File: src/rtl/udt_pkt_dispatch.sv
// UDT packet classifier/router: decodes the first-beat header and forwards whole
// packets to one of NUM_CH channels through a single registered output slot.
module udt_pkt_dispatch #(
    parameter int unsigned          DATA_W  = 64,
    parameter int unsigned          NUM_CH  = 8,
    parameter logic [NUM_CH-1:0]    TYPE_EN = {NUM_CH{1'b1}},
    parameter int unsigned          CNT_W   = 16,
    localparam int unsigned         KEEP_W  = DATA_W / 8,
    localparam int unsigned         CH_W    = (NUM_CH > 1) ? $clog2(NUM_CH) : 1
) (
    input  logic                core_clk,
    input  logic                core_rst,
    input  logic [DATA_W-1:0]   in_tdata,
    input  logic [KEEP_W-1:0]   in_tkeep,
    input  logic                in_tvalid,
    output logic                in_tready,
    input  logic                in_tlast,
    output logic [DATA_W-1:0]   out_tdata,
    output logic [KEEP_W-1:0]   out_tkeep,
    output logic                out_tlast,
    output logic [NUM_CH-1:0]   out_tvalid,
    input  logic [NUM_CH-1:0]   out_tready,
    output logic [CH_W-1:0]     cur_ch,
    output logic                busy,
    output logic [CNT_W-1:0]    drop_cnt,
    output logic [CNT_W-1:0]    runt_cnt
);

    typedef enum logic [1:0] {
        ST_IDLE = 2'd0,
        ST_FWD  = 2'd1,
        ST_DROP = 2'd2
    } state_t;

    state_t             state_q, state_d;
    logic [CH_W-1:0]    out_ch_q;
    logic               out_pending;
    logic               accept;
    logic               drain;
    logic [15:0]        hdr_ch;
    logic               hdr_drop;
    logic               hdr_runt;
    logic               load;
    logic               set_ch;
    logic [CH_W-1:0]    load_ch;
    logic               inc_drop;
    logic               inc_runt;

    // Header decode; 16-bit index so type 0x7FFF lands at 0x8000, never in range
    assign hdr_ch   = in_tdata[DATA_W-1]
                      ? 16'({1'b0, in_tdata[DATA_W-2 -: 15]}) + 16'd1
                      : 16'd0;
    assign hdr_drop = (hdr_ch >= 16'(NUM_CH)) || !TYPE_EN[hdr_ch[CH_W-1:0]];
    assign hdr_runt = in_tlast && (in_tkeep[KEEP_W-1 -: 4] != 4'hF);

    assign out_pending = |out_tvalid;
    assign drain       = out_pending && out_tready[out_ch_q];
    assign in_tready   = (state_q == ST_DROP) || !out_pending || out_tready[out_ch_q];
    assign accept      = in_tvalid && in_tready;
    assign busy        = (state_q != ST_IDLE);

    always_ff @(posedge core_clk or posedge core_rst) begin
        if (core_rst) state_q <= ST_IDLE;
        else          state_q <= state_d;
    end

    always_comb begin
        state_d  = state_q;
        load     = 1'b0;
        set_ch   = 1'b0;
        load_ch  = cur_ch;
        inc_drop = 1'b0;
        inc_runt = 1'b0;
        case (state_q)
            ST_IDLE: begin
                if (accept) begin
                    if (hdr_runt) begin
                        inc_runt = 1'b1;
                    end else if (hdr_drop) begin
                        inc_drop = 1'b1;
                        if (!in_tlast) state_d = ST_DROP;
                    end else begin
                        load    = 1'b1;
                        set_ch  = 1'b1;
                        load_ch = hdr_ch[CH_W-1:0];
                        if (!in_tlast) state_d = ST_FWD;
                    end
                end
            end
            ST_FWD: begin
                if (accept) begin
                    load = 1'b1;
                    if (in_tlast) state_d = ST_IDLE;
                end
            end
            ST_DROP: begin
                if (accept && in_tlast) state_d = ST_IDLE;
            end
            default: state_d = ST_IDLE;
        endcase
    end

    // Single-entry output slot: a new load overrides a same-cycle drain
    always_ff @(posedge core_clk or posedge core_rst) begin
        if (core_rst) begin
            cur_ch     <= '0;
            out_ch_q   <= '0;
            out_tdata  <= '0;
            out_tkeep  <= '0;
            out_tlast  <= 1'b0;
            out_tvalid <= '0;
        end else begin
            if (set_ch) cur_ch <= load_ch;
            if (load) begin
                out_tdata  <= in_tdata;
                out_tkeep  <= in_tkeep;
                out_tlast  <= in_tlast;
                out_tvalid <= NUM_CH'(1) << load_ch;
                out_ch_q   <= load_ch;
            end else if (drain) begin
                out_tvalid <= '0;
            end
        end
    end

    // Saturating status counters
    always_ff @(posedge core_clk or posedge core_rst) begin
        if (core_rst) begin
            drop_cnt <= '0;
            runt_cnt <= '0;
        end else begin
            if (inc_drop && (drop_cnt != '1)) drop_cnt <= drop_cnt + CNT_W'(1);
            if (inc_runt && (runt_cnt != '1)) runt_cnt <= runt_cnt + CNT_W'(1);
        end
    end

endmodule

File: config.mk
export PLATFORM = asap7
export DESIGN_NAME = udt_pkt_dispatch
export DESIGN_NICKNAME = d
export VERILOG_FILES = /design/src/rtl/udt_pkt_dispatch.sv
export SDC_FILE = /design/constraint.sdc
export NUM_CORES = 1
export LEC_CHECK = 0
export BUFFER_PORTS_ARGS = -buffer_cell BUFx4_ASAP7_75t_R
export CORE_ASPECT_RATIO = 1.25
export CORE_MARGIN = 1
export CORE_UTILIZATION = 45
export CORNER = TC
export CTS_CLUSTER_DIAMETER = 20
export DETAILED_ROUTE_END_ITERATION = 12
export HOLD_SLACK_MARGIN = 5.0
export PLACE_DENSITY = 0.72
export RECOVER_POWER = 25
export SYNTH_ARGS = -nofsm -noshare
export SYNTH_HDL_FRONTEND = slang
export SYNTH_SLANG_ARGS = --single-unit
File: constraint.sdc
# times in ps, capacitances in fF
create_clock -name core_clk -period 590 [get_ports core_clk]
set_clock_uncertainty 20 [all_clocks]
set_input_delay 118 -clock core_clk [delete_from_list [all_inputs] [get_ports core_clk]]
set_output_delay 118 -clock core_clk [all_outputs]
set_load 1 [all_outputs]
======== Word-level counts from Yosys, hierarchy flattened ========
Memories as Yosys holds them, arrays and structs flattened.
Index checks and enable logic that the tools add are counted.
storage, ports and cells
  memories kept ........................... 1
  bits in registers ....................... 121
  word-level logic and storage cells ...... 76
  input bits .............................. 84
  memory bits (read-only) ................. 8
  output and inout bits ................... 118
cells by class
  shift operators ......................... 1
  reduce and logical (&&, ||, !) cells .... 16
  $add $sub $neg .......................... 3
  equal/unequal tests ..................... 11
  mux-type cells .......................... 32
  $lt $le $gt $ge ......................... 3
memory list
  name             words  width  rd ports  clocked after memory_dff  wr ports  line  text
  (no name shown)  8      1      1         0                         0         53    assign hdr_drop = (hdr_ch >= 16'(NUM_CH)) || !TYPE_EN[hdr_ch[CH_W-1:0]];
operator list
  operator                                                     number
  adder 16 x 1 -> 16 bit (second input constant)               2
  != test 16 bit (second input constant)                       2
  adder 15 x 1 -> 16 bit (second input constant)               1
  >= comparator 16 x 4 -> 1 bit (second input constant)        1
  two-way mux 16 bit                                           1
  two-way mux 2 bit                                            8
  two-way mux 8 bit                                            2
  two-way mux 1 bit                                            14
  two-way mux 3 bit                                            4
  != test 2 bit (second input constant)                        5
  less-than comparator 3 x 4 -> 1 bit (second input constant)  2
  OR reduction 8 bit                                           1
  << shifter 1 x 3 -> 8 bit (first input constant)             1
  logical AND 1 bit                                            6
  one-hot mux 2 bit (3 select lines)                           1
  AND reduction 6 bit                                          1
  != test 4 bit (second input constant)                        1
  nonzero test 2 bit                                           2
  binary-select mux 1 bit (select 3 bit)                       1
  logical OR 1 bit                                             3
  equality test 2 x 1 -> 1 bit (second input constant)         1
  equality test 2 bit (second input constant)                  1
  zero test 1 bit                                              2
  zero test 2 bit                                              1
  2 further kinds                                              2

======== Longest topological paths before layout ========
Gate-level depths: netlist of run 1.
  word-level depth ........................ 12
  mapped depth ............................ 10
  depth with buffers taken out ............ 8

======== Worst setup path before layout of run 1 ========
No wires, ideal clock.
  path type ............................... input -> register
  start point ............................. in in_tdata[60]
  end point ............................... reg out_tvalid[0]
  setup time .............................. 21.6 ps
  buffers on the path ..................... 2
  required time ........................... 548.4 ps
  setup slack ............................. 162.4 ps
  stages .................................. 9
  data arrival time ....................... 386.0 ps
  path through ............................ OR4x1 OR4x1 OA21x2 OA21x2 OR3x1 BUFx3 BUFx4f AOI211x1 AO32x1
on the way
  cells in the longest elaborated chain, start to end .. 10
  elaborated cells between the ends (all ways) .. 15
  classes of those cells .................. 1 x add/sub; 1 x order compare; 1 x shift; 10 x mux; 2 x reduce/logical
ends and longest elaborated chain
  what                             line  text
  start, declared                  13    input logic [DATA_W-1:0] in_tdata,
  adder 15 x 1 -> 16 bit *         51    ? 16'({1'b0, in_tdata[DATA_W-2 -: 15]}) + 16'd1
  two-way mux 16 bit *             51
  >= comparator 16 x 4 -> 1 bit *  53
  logical OR 1 bit *               53
  two-way mux 3 bit                79    end else if (hdr_drop) begin
  two-way mux 3 bit                77    if (hdr_runt) begin
  two-way mux 3 bit                76    if (accept) begin
  two-way mux 3 bit                74    case (state_q)
  << shifter 1 x 3 -> 8 bit        118   out_tvalid <= NUM_CH'(1) << load_ch;
  two-way mux 8 bit                114   if (load) begin
  end signal, assigned             118
  end, declared                    21    output logic [NUM_CH-1:0] out_tvalid,
Mark *: on every way between the ends. The rest lies on a longest branch, timed or not.
A chain may end at the register's enable or synchronous reset.

==> results summary, run 1 <==
The run finished, with violations left. The checks that failed: max-capacitance violations, max-slew violations. The total instance count after detailed placement came out at 975.

The clock group share of total power came out at 21.1%. Setup repair after global routing left no endpoint under its margin. The cell count after synthesis is 561. The detailed placer's ending HPWL is 1450 um.

The max-capacitance violation count came out at 1. The async set-reset flop share out of synthesis came out at 100%. The area taken by multi-input logic gates came out at 28.8 um^2. 0 antenna diodes ended up in the layout. Static timing analysis puts the maximum clock frequency at 2080 MHz. The deepest clock path buffer count is 2. The number of clock sinks came out at 121. The power per unit of standard cell area came out at 10,500 nW/um^2. The count of endpoints failing hold in the final timing report was 0. Data on the critical path arrives at its endpoint at 558 ps. The via count of the first global-routing pass is 5,893.

The aggregate global routing overflow is 0. The portion of the post-synthesis area used by sequential elements is 55.9%. The area share of and/or/nand/nor cells after synthesis came out at 16.7%. The switching power summed over all nets is 376 uW. Of the total power, combinational logic draws 46.0%.

Summed over all cells, the static leakage comes to 0.0869 uW. Buffers inserted during clock tree synthesis total 17. The pin count of the biggest net entering global routing came out at 78. The detailed-route via count is 6,070.

In this run the cell area of the synthesized design comes to 82.1 um^2. The number of flip-flops and latches in the synthesized netlist is 121. Wires add up to 1890 um.

Setup violations remaining at the end of the flow were counted as 0. The flip-flop and latch area came out at 45.9 um^2. For the pin with the worst max-slew slack, the measured transition is 676 ps.

The routed length on M4 is 220 um. In this run the tightest slew margin relative to its limit is -111%. The minimum clock period after layout is 480 ps.

Counting instances in the post-synthesis netlist gives the leading cell types as 127 x INVx1_ASAP7_75t_R, 121 x DFFASRHQNx1_ASAP7_75t_R, 83 x AND2x2_ASAP7_75t_R. The slack of the critical path is 110 ps. The worst setup path is of the in2async kind. The starting utilization of the core area is 45.9%. The reg-to-reg setup timing slack is 136 ps.

The area of the die is 241 um^2. The first global-routing pass estimated 2960 um of wire. The M2 wire length came out at 645 um.

The tree is rooted in a BUFx4_ASAP7_75t_R. The end-of-flow core utilization is 64.2%. The synthesized netlist devotes 13.7% of its cell area to compound gates.

The number of design-rule violations left by the first detailed-router iteration came out at 121. The count of different cell masters after synthesis is 30. The topmost layer with routed signal wires is M5.

The number of vias per cell after detailed routing is 6.03. In the synthesized netlist the dominant register cell turns out to be DFFASRHQNx1_ASAP7_75t_R. The max-slew violation count is 78. Clock-pin slew was measured on the worst setup and hold paths at 14 ps.

DFFASRHQNx1_ASAP7_75t_R takes more of the synthesized area than any other cell. The worst min-delay path class is reg2reg. The die width came out at 14.1 um. A synthesized cell averages 0.146 um^2. The site row count is 55. For this run, the number of Yosys warnings is 1. Cells with a size suffix above 1 make up 40.0% of the layout. The total power draw is 1200 uW. The post-route DRC violation count is 0. TritonCTS built the clock tree. The port buffer count came out at 201.

The average routed wire per standard cell came out at 1.87 um. The number of cells upsized or downsized after cts is 0. The launching element type of the critical path is an input port. The finished layout holds 1,006 standard cells, fillers aside.

The net count of the finished layout is 968. Global routing consumed, over all layers together, 9.61% of the routing resources. At the placement stage, the worst setup path has a slack of 97.7 ps. The number of levels the H-tree was split into is 4. The worst-case vdd ir drop is 3.02 mV. The number of detailed-routing iterations run before antenna repair is 4.

At the end of routability-driven placement, the weighted congestion stood at 0.573. The number of buffers inserted by hold repair at cts is 0. The clock reaches the later pin of the worst-skew pair after 84 ps. The top cell type's share of synthesized area is 55.9%.

From bottom edge to top edge, the die measures 17.1 um. The switching part of the total power is 31.3%. The final period utilization is 81.4%.

The summed negative setup slack over all endpoints is 0 ps. After synthesis, the largest family of logic cells by area is simple AND/OR/NAND/NOR gates. After clock tree synthesis, the setup repair step added 0 buffers. The share of power burned in registers is 32.9%. The sum of M3 wire segment lengths after detailed routing came out at 900 um. The internal portion of total power came out at 826 uW. Along the worst path, the maximum fanout reaches 77. The final-layout fill cell count is 969. The required time reported for the critical path endpoint is 668 ps. The layout-stage area growth over the synthesis result came out at 39.8%. After Yosys synthesis, full adders, half adders and majority gates account for 0% of the synthesized area. The critical path endpoint category is an asynchronous set/reset pin.

Among all cell types in the netlist, the one instantiated most often is INVx1_ASAP7_75t_R. In the post-synthesis netlist, the biggest area contributors are DFFASRHQNx1_ASAP7_75t_R 56%, AND2x2_ASAP7_75t_R 8.8%, AO21x1_ASAP7_75t_R 8.0%. The number of routed nets with antenna violations is 0. Pin placement for this block handled 202 I/O pins.

The xor/xnor share of the synthesized area is 4.62%. The total core area came out at 179 um^2.
-- layout by cell type (no fill, tap or decap), types with 2 or more instances in the layout --
master                     n
INVx1_ASAP7_75t_R        127
AND4x1_ASAP7_75t_R         2
NAND2x1_ASAP7_75t_R        9
AND3x1_ASAP7_75t_R         3
INVx4_ASAP7_75t_R          2
BUFx10_ASAP7_75t_R        19
AOI21x1_ASAP7_75t_R        2
XNOR2x1_ASAP7_75t_R        7
OA211x2_ASAP7_75t_R        5
OR3x1_ASAP7_75t_R         24
AO21x1_ASAP7_75t_R        75
NOR2x1_ASAP7_75t_R         4
OR2x2_ASAP7_75t_R          5
OR4x1_ASAP7_75t_R         10
BUFx4_ASAP7_75t_R        202
AO32x1_ASAP7_75t_R         8
TIEHIx1_ASAP7_75t_R      121
OAI21x1_ASAP7_75t_R       13
XNOR2x2_ASAP7_75t_R       15
DFFASRHQNx1_ASAP7_75t_R  121
BUFx3_ASAP7_75t_R          2
INVx2_ASAP7_75t_R          2
OA21x2_ASAP7_75t_R        10
OR5x1_ASAP7_75t_R          9
AND2x2_ASAP7_75t_R        83
INVx3_ASAP7_75t_R          7
BUFx6f_ASAP7_75t_R         2
-- layer usage --
layer	global-route usage (%)	vias to the layer above
M4	4.42	119
M6	0	0
M3	18.6	423
M5	4.25	0
M1	-	2276
M2	20.4	3252
M7	0	-
-- through the flow --
stage | cell area [um^2] | hold slack, ps
2_1_floorplan | 87.4 | 36.8
3_3_place_gp | 110 | 40.3
3_5_place_dp | 110 | 40.1
4_1_cts | 115 | 40.9
5_1_grt | 115 | 36.8
6_report | 115 | 41.3
-- power groups by stage --
stage	Combinational, uW	Sequential [uW]	Clock [uW]
2_1_floorplan	363	390	0
3_3_place_gp	547	397	0
3_5_place_dp	553	400	0
4_1_cts	556	395	257
5_1_grt	579	400	265
6_report	553	395	254
-- flip-flops by register name (all words and copies together) (netlist names) --
name	cells
out_tdata	64
cur_ch	3
drop_cnt	16
out_ch_q	3
out_tkeep	8
out_tvalid	8
out_tlast	1
state_q	2
runt_cnt	16
-- kinds of logic after synthesis --
group                     count (synthesis)
DFF                                     121
other                                     1
xor gates and xnor gates                 23
AOI/OAI and AO/OA                       115
and+or+nand+nor                         151
buffers and inverters                   150
-- worst paths after layout --
check,startpoint,end,depth (start not counted)
max,core_rst,out_tdata[43]$_DFFE_PP0P_,3
min,drop_cnt[14]$_DFFE_PP0P_,drop_cnt[15]$_DFFE_PP0P_,1
max reg2reg,out_ch_q[1]$_DFFE_PP0P_,drop_cnt[4]$_DFFE_PP0P_,7
min reg2reg,drop_cnt[14]$_DFFE_PP0P_,drop_cnt[15]$_DFFE_PP0P_,1
max in group core_clk,out_ch_q[1]$_DFFE_PP0P_,in_tready,6
min in group asynchronous,core_rst,out_tdata[31]$_DFFE_PP0P_,2
-- critical path, cell delays in order --
cell                delay [ps]
BUFx4_ASAP7_75t_R           22
INVx1_ASAP7_75t_R          263
BUFx6f_ASAP7_75t_R          99
-- final cells by class --
cell class | count | area share [%]
clock buffer | 21 | 3.62
clock inverter | 10 | 0.686
inverter | 129 | 4.94
multi-input combinational | 289 | 25.1
sequential | 121 | 40.0
tap | 110 | 2.80
tie | 121 | 4.61
timing repair buffer | 205 | 18.3
No activity file was read; power rests on OpenSTA's default activity.
==> inputs of run 2 (changes only) <==
- PLACE_DENSITY: 0.72 -> 0.75
- clock period: 590 -> 420 ps (I/O delays scaled with it)
==> results summary, run 2 (synthesis results as in run 1) <==
The static leakage came out at 0.0918 uW (was 0.0869 uW). The clock latency on the worst-skew pair came out at 82 ps (was 84 ps). The clock group share of total power is 21.7% (was 21.1%). The origin of the critical flop-to-flop path is out_ch_q[1]$_DFFE_PP0P_ (unchanged). The biggest fanout along the worst timing path is 5 (was 77).

The total placed instance area came out at 111 um^2 (was 110 um^2). The pin count of the biggest net entering global routing came out at 55 (was 78). The start point of the worst min-delay path is in_tdata[1] (was drop_cnt[14]$_DFFE_PP0P_). The cell depth of the worst flop-to-flop path came to 10 (was 7).

The port buffer count came out at 201 (unchanged). The maximum clock frequency came out at 2460 MHz. The area of the die came out at 241 um^2 (unchanged).

The site row count came to 55 (unchanged). The detailed-route wire length came to 1860 um (was 1890 um). The final critical path takes up 96.9% of the cycle. The launching element type of the critical path is a register (was input port).

The net count reported at finish came out at 999 (was 968). The area taken by multi-input logic gates came out at 28.8 um^2 (unchanged). The dominant cell type by count on the critical path is NAND2x1_ASAP7_75t_R. The internal portion of total power is 1220 uW (was 826 uW). The worst hold slack is 9.90 ps (was 41.3 ps).

The max-capacitance violation count came to 0 (was 1). The cell area after layout came out at 118 um^2 (was 115 um^2). RSZ-0062 raised after global routing: false (unchanged). The first-pass GRT wire length is 2940 um (was 2960 um). The number of detailed-routing iterations run before antenna repair is 4 (unchanged).

The average routed wire per standard cell came out at 1.80 um (was 1.87 um). The max-slew violation count is 47 (was 78). The number of design-rule violations left by the first detailed-router iteration came to 111 (was 121).

The via count of the first global-routing pass came out at 5,845 (was 5,893). Cell-by-cell trace of the critical path: BUFx6f > NAND2x1 > OA211x2 > OR3x1 > AND2x2 > NAND2x1 > BUFx4f (was BUFx4 > INVx1 > BUFx6f). The starting utilization of the core area came out at 45.9% (unchanged).

The count of endpoints failing hold in the final timing report came out at 0 (unchanged). The number of routed nets with antenna violations is 0 (unchanged). The detailed placer's ending HPWL is 1440 um (was 1450 um). The arrival time of the worst setup path came to 303 ps (was 558 ps).

The die width was 14.1 um (unchanged). The layout-stage area growth over the synthesis result came out at 43.7% (was 39.8%). The number of CTS-inserted buffers came to 17 (unchanged). The aggregate global routing overflow is 0 (unchanged). The minimum clock period after layout came out at 407 ps.

The cell depth of the worst hold path is 2 (was 1). The final setup violation count was 0 (unchanged). The cell at the root of the clock tree is BUFx4_ASAP7_75t_R (unchanged). The flip-flop and latch area is 45.9 um^2 (unchanged). The reg-to-reg setup timing slack is 24 ps (was 136 ps). The TritonCTS clock tree is done (unchanged).

The required time reported for the critical path endpoint was 316 ps (was 668 ps). The diode insertion count for antenna repair was 0 (unchanged). The slew of the pin with the lowest slew margin came out at 389 ps (was 676 ps). The endpoint of the lowest-slack register-to-register path is drop_cnt[4]$_DFFE_PP0P_ (unchanged). Violations in the final reports: max-slew violations (was max-capacitance violations, max-slew violations). The switching part of the total power is 30.1% (was 31.3%). The fraction of final layout cells with drive strength greater than 1 came out at 41.9% (was 40.0%). The delay of the slowest cell on the worst path came out at 62 ps (was 263 ps). The worst min-delay path class is in2reg (was reg2reg). The worst-case vdd ir drop came out at 4.42 mV (was 3.02 mV). Outcome: complete, but fails checks (unchanged). Largest registers: out_tdata: 64 flops, drop_cnt: 16 flops, runt_cnt: 16 flops (unchanged). The flip-flop count of the largest register after layout came out at 64 (unchanged). The final-layout fill cell count is 947 (was 969). The clock-pin slew on the worst setup and hold paths is 15 ps (was 14 ps). The count of boundary I/O pins came out at 202 (unchanged). The die extent in y came out at 17.1 um (unchanged). The end point of the most critical hold path is out_tdata[1]$_DFFE_PP0P_ (was drop_cnt[15]$_DFFE_PP0P_). The number of levels the H-tree was split into is 4 (unchanged).

The cell with the largest stage delay on the worst path is DFFASRHQNx1_ASAP7_75t_R (was INVx1_ASAP7_75t_R). The headroom to the max-slew limit is -21.6% (was -111%). The number of vias per cell after detailed routing is 5.98 (was 6.03). The overall fraction of global-route tracks in use came out at 9.49% (was 9.61%).

The share of power burned in registers is 31.6% (was 32.9%). The logic gate share of total power is 46.7% (was 46.0%). The switching power summed over all nets is 523 uW (was 376 uW).

The deepest clock path buffer count came out at 2 (unchanged). The most common cell after layout, fill and taps aside is BUFx4_ASAP7_75t_R (unchanged). The critical path start-end classification is reg2out (was in2async). The total core area came to 179 um^2 (unchanged). The number of clock sinks was 121 (unchanged).

The power per unit of standard cell area came to 14,700 nW/um^2 (was 10,500 nW/um^2). The last weighted congestion value of the routability-driven placer came out at 0.561 (was 0.573). The critical path endpoint category is a primary output (was asynchronous set/reset pin).

The detailed-route via count was 6,192 (was 6,070). The post-route DRC violation count is 0 (unchanged). The register bank with the most flops is out_tdata (unchanged). Commonest cells after routing, fill and taps aside: 201 x BUFx4_ASAP7_75t_R, 127 x INVx1_ASAP7_75t_R, 121 x DFFASRHQNx1_ASAP7_75t_R, 121 x TIEHIx1_ASAP7_75t_R, 83 x AND2x2_ASAP7_75t_R (was 202 x BUFx4_ASAP7_75t_R, 127 x INVx1_ASAP7_75t_R, 121 x DFFASRHQNx1_ASAP7_75t_R, 121 x TIEHIx1_ASAP7_75t_R, 83 x AND2x2_ASAP7_75t_R).
run 2: cell count changes in the layout (fill, tap and decap cells not counted), moves of 2 or more:
| cell | change |
|---|---|
| BUFx8_ASAP7_75t_R | +4 |
| BUFx3_ASAP7_75t_R | +9 |
| BUFx6f_ASAP7_75t_R | +2 |
| BUFx2_ASAP7_75t_R | +20 |
| INVx3_ASAP7_75t_R | -6 |
run 2: how the worst max path moves through the flow:
stage                                 start                   endpoint  slack, ps  cells after the start
floorplan                      in_tdata[60]  out_tvalid[0]$_DFFE_PP0P_         26                      9
global placement               in_tdata[60]  out_tvalid[2]$_DFFE_PP0P_         -6                      9
detailed placement             in_tdata[60]  out_tvalid[4]$_DFFE_PP0P_        -10                      9
CTS                 out_ch_q[1]$_DFFE_PP0P_                  in_tready          8                      7
global route        out_ch_q[1]$_DFFE_PP0P_                  in_tready        0.8                      7
finish              out_ch_q[1]$_DFFE_PP0P_                  in_tready         13                      7
run 2: metal layers:
layer / vias up / track usage (%) / wire length (um)
M1: 2339 / - / -
M2: 3308 / 21.2 / 644
M3: 435 / 17.7 / 874
M4: 110 / 4.57 / 241
M5: 0 / 3.81 / 103
M6: 0 / 0 / 0
M7: - / 0 / 0
run 2: cell type report:
type	instances	area share [%]
timing repair buffer	236	20.3
clock inverter	4	0.284
tie	121	4.49
clock buffer	26	4.18
inverter	129	4.81
tap	110	2.72
sequential	121	38.9
multi-input combinational	289	24.4
run 2: critical path: cells and delay by family, from the launching register on:
family,cells,cell delay (ps)
buffers and inverters,2,43
and+or+nand+nor,4,82
DFF,1,62
AOI/OAI and AO/OA,1,34
run 2: power groups by stage:
stage | clock network [uW] | logic, uW | registers, uW
after global routing | 393 | 852 | 557
after detailed placement | 0 | 799 | 561
after global placement | 0 | 794 | 558
after floorplan | 0 | 510 | 547
final | 377 | 812 | 550
after CTS | 380 | 811 | 550
run 2: stage by stage:
step                      setup slack [ps]  total power, uW  util, %  std cells  setup TNS [ps]
after floorplan                       26.4             1060        -        681               0
after global placement               -5.89             1350     62.3        986           -47.9
after detailed placement             -10.1             1360     62.3        986            -113
after CTS                             7.98             1740     65.3       1017               0
after global routing                 0.782             1800     66.0       1036               0
final                                 12.8             1740     66.0       1036               0
run 2: repair_timing:
item,CTS,global route
cloned,0,1
setup endpoints to repair,1,1
resized for setup,0,1
pin swaps,0,3
setup buffers,1,2
hold endpoints to repair,0,16
hold buffers,0,16
==> inputs of run 3 (changes only) <==
- CORE_ASPECT_RATIO: 1.25 -> 0.6
==> results summary, run 3 (synthesis results as in run 1) <==
The overall fraction of global-route tracks in use is 9.63% (was 9.49%). Violations in the final reports: max-capacitance violations, max-slew violations, negative setup slack (was max-slew violations). The clock-pin slew on the worst setup and hold paths is 16 ps (was 15 ps).

The last weighted congestion value of the routability-driven placer is 0.551 (was 0.561). The number of clock sinks came to 121 (unchanged). The total instance count after detailed placement came out at 951 (was 986). The final instance count without filler cells came to 994 (was 1,036). Commonest cells after routing, fill and taps aside: 201 x BUFx4_ASAP7_75t_R, 127 x INVx1_ASAP7_75t_R, 121 x DFFASRHQNx1_ASAP7_75t_R, 121 x TIEHIx1_ASAP7_75t_R, 83 x AND2x2_ASAP7_75t_R (unchanged). The area of the die is 242 um^2 (was 241 um^2).

The required time reported for the critical path endpoint came out at 462 ps (was 316 ps). The static leakage is 0.0901 uW (was 0.0918 uW). The worst-case vdd ir drop is 4.24 mV (was 4.42 mV).

The port buffer count came out at 201 (unchanged). The deepest clock path buffer count came out at 2 (unchanged). The flip-flop count of the largest register after layout came out at 64 (unchanged). Outcome: complete, but fails checks (unchanged).

The site row count is 38 (was 55). The critical path endpoint category was a register (was primary output). The detailed-route via count came to 6,215 (was 6,192).

The starting utilization of the core area came out at 46.0% (was 45.9%). The average routed wire per standard cell is 1.93 um (was 1.80 um). The TritonCTS clock tree is done (unchanged). The cell at the root of the clock tree is BUFx4_ASAP7_75t_R (unchanged). The via count of the first global-routing pass was 5,831 (was 5,845). The number of vias per cell after detailed routing came out at 6.25 (was 5.98). The post-route DRC violation count is 0 (unchanged).

The minimum clock period after layout was 420 ps (was 407 ps). The slew of the pin with the lowest slew margin is 537 ps (was 389 ps). The count of endpoints failing hold in the final timing report came out at 0 (unchanged). The critical path start-end classification is reg2reg (was reg2out).

The die extent in y is 12.5 um (was 17.1 um). The aggregate global routing overflow was 0 (unchanged). RSZ-0062 raised after global routing: true (was false). The final setup violation count is 2 (was 0). The final-layout fill cell count was 931 (was 947). The number of design-rule violations left by the first detailed-router iteration is 153 (was 111). The number of CTS-inserted buffers came out at 17 (unchanged).

The slack of the critical path was -0.477 ps (was 12.8 ps). The pin count of the biggest net entering global routing is 122 (was 55). The first-pass GRT wire length is 2950 um (was 2940 um).

The layout-stage area growth over the synthesis result was 41.3% (was 43.7%). The diode insertion count for antenna repair is 0 (unchanged). The summed negative setup slack over all endpoints is -0.579 ps (was 0 ps). The power per unit of standard cell area came out at 14,700 nW/um^2 (about the same). The die width is 19.4 um (was 14.1 um). The detailed-route wire length came to 1920 um (was 1860 um).

The register bank with the most flops is out_tdata (unchanged). The detailed placer's ending HPWL is 1460 um (was 1440 um). Largest registers: out_tdata: 64 flops, drop_cnt: 16 flops, runt_cnt: 16 flops (unchanged). The arrival time of the worst setup path is 462 ps (was 303 ps). The max-capacitance violation count is 1 (was 0). The biggest fanout along the worst timing path came out at 65 (was 5). The final period utilization came to 100% (was 96.9%). The net count reported at finish came out at 990 (was 999). The number of detailed-routing iterations run before antenna repair is 4 (unchanged). The headroom to the max-slew limit came out at -67.9% (was -21.6%). The number of routed nets with antenna violations came out at 0 (unchanged). The worst min-delay path class is in2reg (unchanged). The number of levels the H-tree was split into came to 4 (unchanged). The most common cell after layout, fill and taps aside was BUFx4_ASAP7_75t_R (unchanged). The launching element type of the critical path is a register (unchanged). The fraction of final layout cells with drive strength greater than 1 came out at 41.4% (was 41.9%). The maximum clock frequency came out at 2380 MHz (was 2460 MHz).

The count of boundary I/O pins came to 202 (unchanged). The clock latency on the worst-skew pair is 83 ps (was 82 ps). The total core area came out at 178 um^2 (was 179 um^2). The max-slew violation count is 122 (was 47).
[run 3: changes by cell type in the layout (fill, tap and decap cells not counted)]
cell and delta:
BUFx3_ASAP7_75t_R -1, BUFx10_ASAP7_75t_R -3, INVx4_ASAP7_75t_R +1, CKINVDCx5p33_ASAP7_75t_R +1, INVx3_ASAP7_75t_R +3, BUFx8_ASAP7_75t_R -4
BUFx2_ASAP7_75t_R -9, INVx6_ASAP7_75t_R +1, INVx5_ASAP7_75t_R +3
[run 3: timing repair]
action,4_1_cts,5_1_grt
cloned,0,0
gates resized for setup,0,1
setup buffers,1,1
pin swaps,0,0
hold buffers,0,10
endpoints found under the setup margin,1,1
hold endpoints to repair,0,10
[run 3: final cells by class]
class	count	area, um^2	share of cell area [%]
Clock buffer	18	3.54	3.05
Inverter	129	5.67	4.89
Timing Repair Buffer	227	23.2	20.0
Tap cell	76	2.22	1.91
Multi-Input combinational cell	289	28.8	24.8
Clock inverter	13	1.39	1.19
Sequential cell	121	45.9	39.5
Tie cell	121	5.29	4.56
[run 3: metrics by stage]
step	setup slack (ps)	total power [uW]	hold WS, ps	area (um^2)	util, %
after global routing	-0.282	1770	5.04	116	65.0
after floorplan	26.4	1060	36.8	87.4	-
after global placement	3.53	1360	39.3	110	61.8
final	-0.477	1710	8.27	116	65.0
after detailed placement	1.17	1360	39.5	110	61.8
after CTS	3.59	1710	6.05	115	64.6
[run 3: per-layer routing]
layer  global-route usage, %  wire (um)  vias to the layer above
M3                      16.3        786                      451
M5                      3.55        119                        2
M7                         0          0                        -
M4                      4.46        247                      139
M2                      23.7        761                     3303
M6                         0          0                        0
M1                         -          -                     2320
[run 3: path summary, 6_finish.rpt]
check / endpoint / slack [ps] / start / cells past startpoint
worst min-delay path: out_tdata[20]$_DFFE_PP0P_ / 8 / in_tdata[20] / 2
worst max register to register: out_tkeep[1]$_DFFE_PP0P_ / -0.5 / out_tvalid[6]$_DFFE_PP0P_ / 8
max in group asynchronous: cur_ch[0]$_DFFE_PP0P_ / 147 / core_rst / 3
worst max-delay path: out_tkeep[1]$_DFFE_PP0P_ / -0.5 / out_tvalid[6]$_DFFE_PP0P_ / 8
min in group asynchronous: out_tdata[59]$_DFFE_PP0P_ / 120 / core_rst / 3
worst min register to register: drop_cnt[15]$_DFFE_PP0P_ / 38 / drop_cnt[14]$_DFFE_PP0P_ / 1
[run 3: power breakdown]
part	switching, uW	internal, uW
clock network	156	189
logic	337	479
registers	54.3	492
total	547	1160
[run 3: critical path, cell delays in order (launching register included)]
cell	delay, ps
DFFASRHQNx1_ASAP7_75t_R	60
AND4x1_ASAP7_75t_R	34
AND5x1_ASAP7_75t_R	48
AOI21x1_ASAP7_75t_R	18
AO31x2_ASAP7_75t_R	34
BUFx3_ASAP7_75t_R	34
NOR3x1_ASAP7_75t_R	30
BUFx24_ASAP7_75t_R	36
AO21x1_ASAP7_75t_R	37
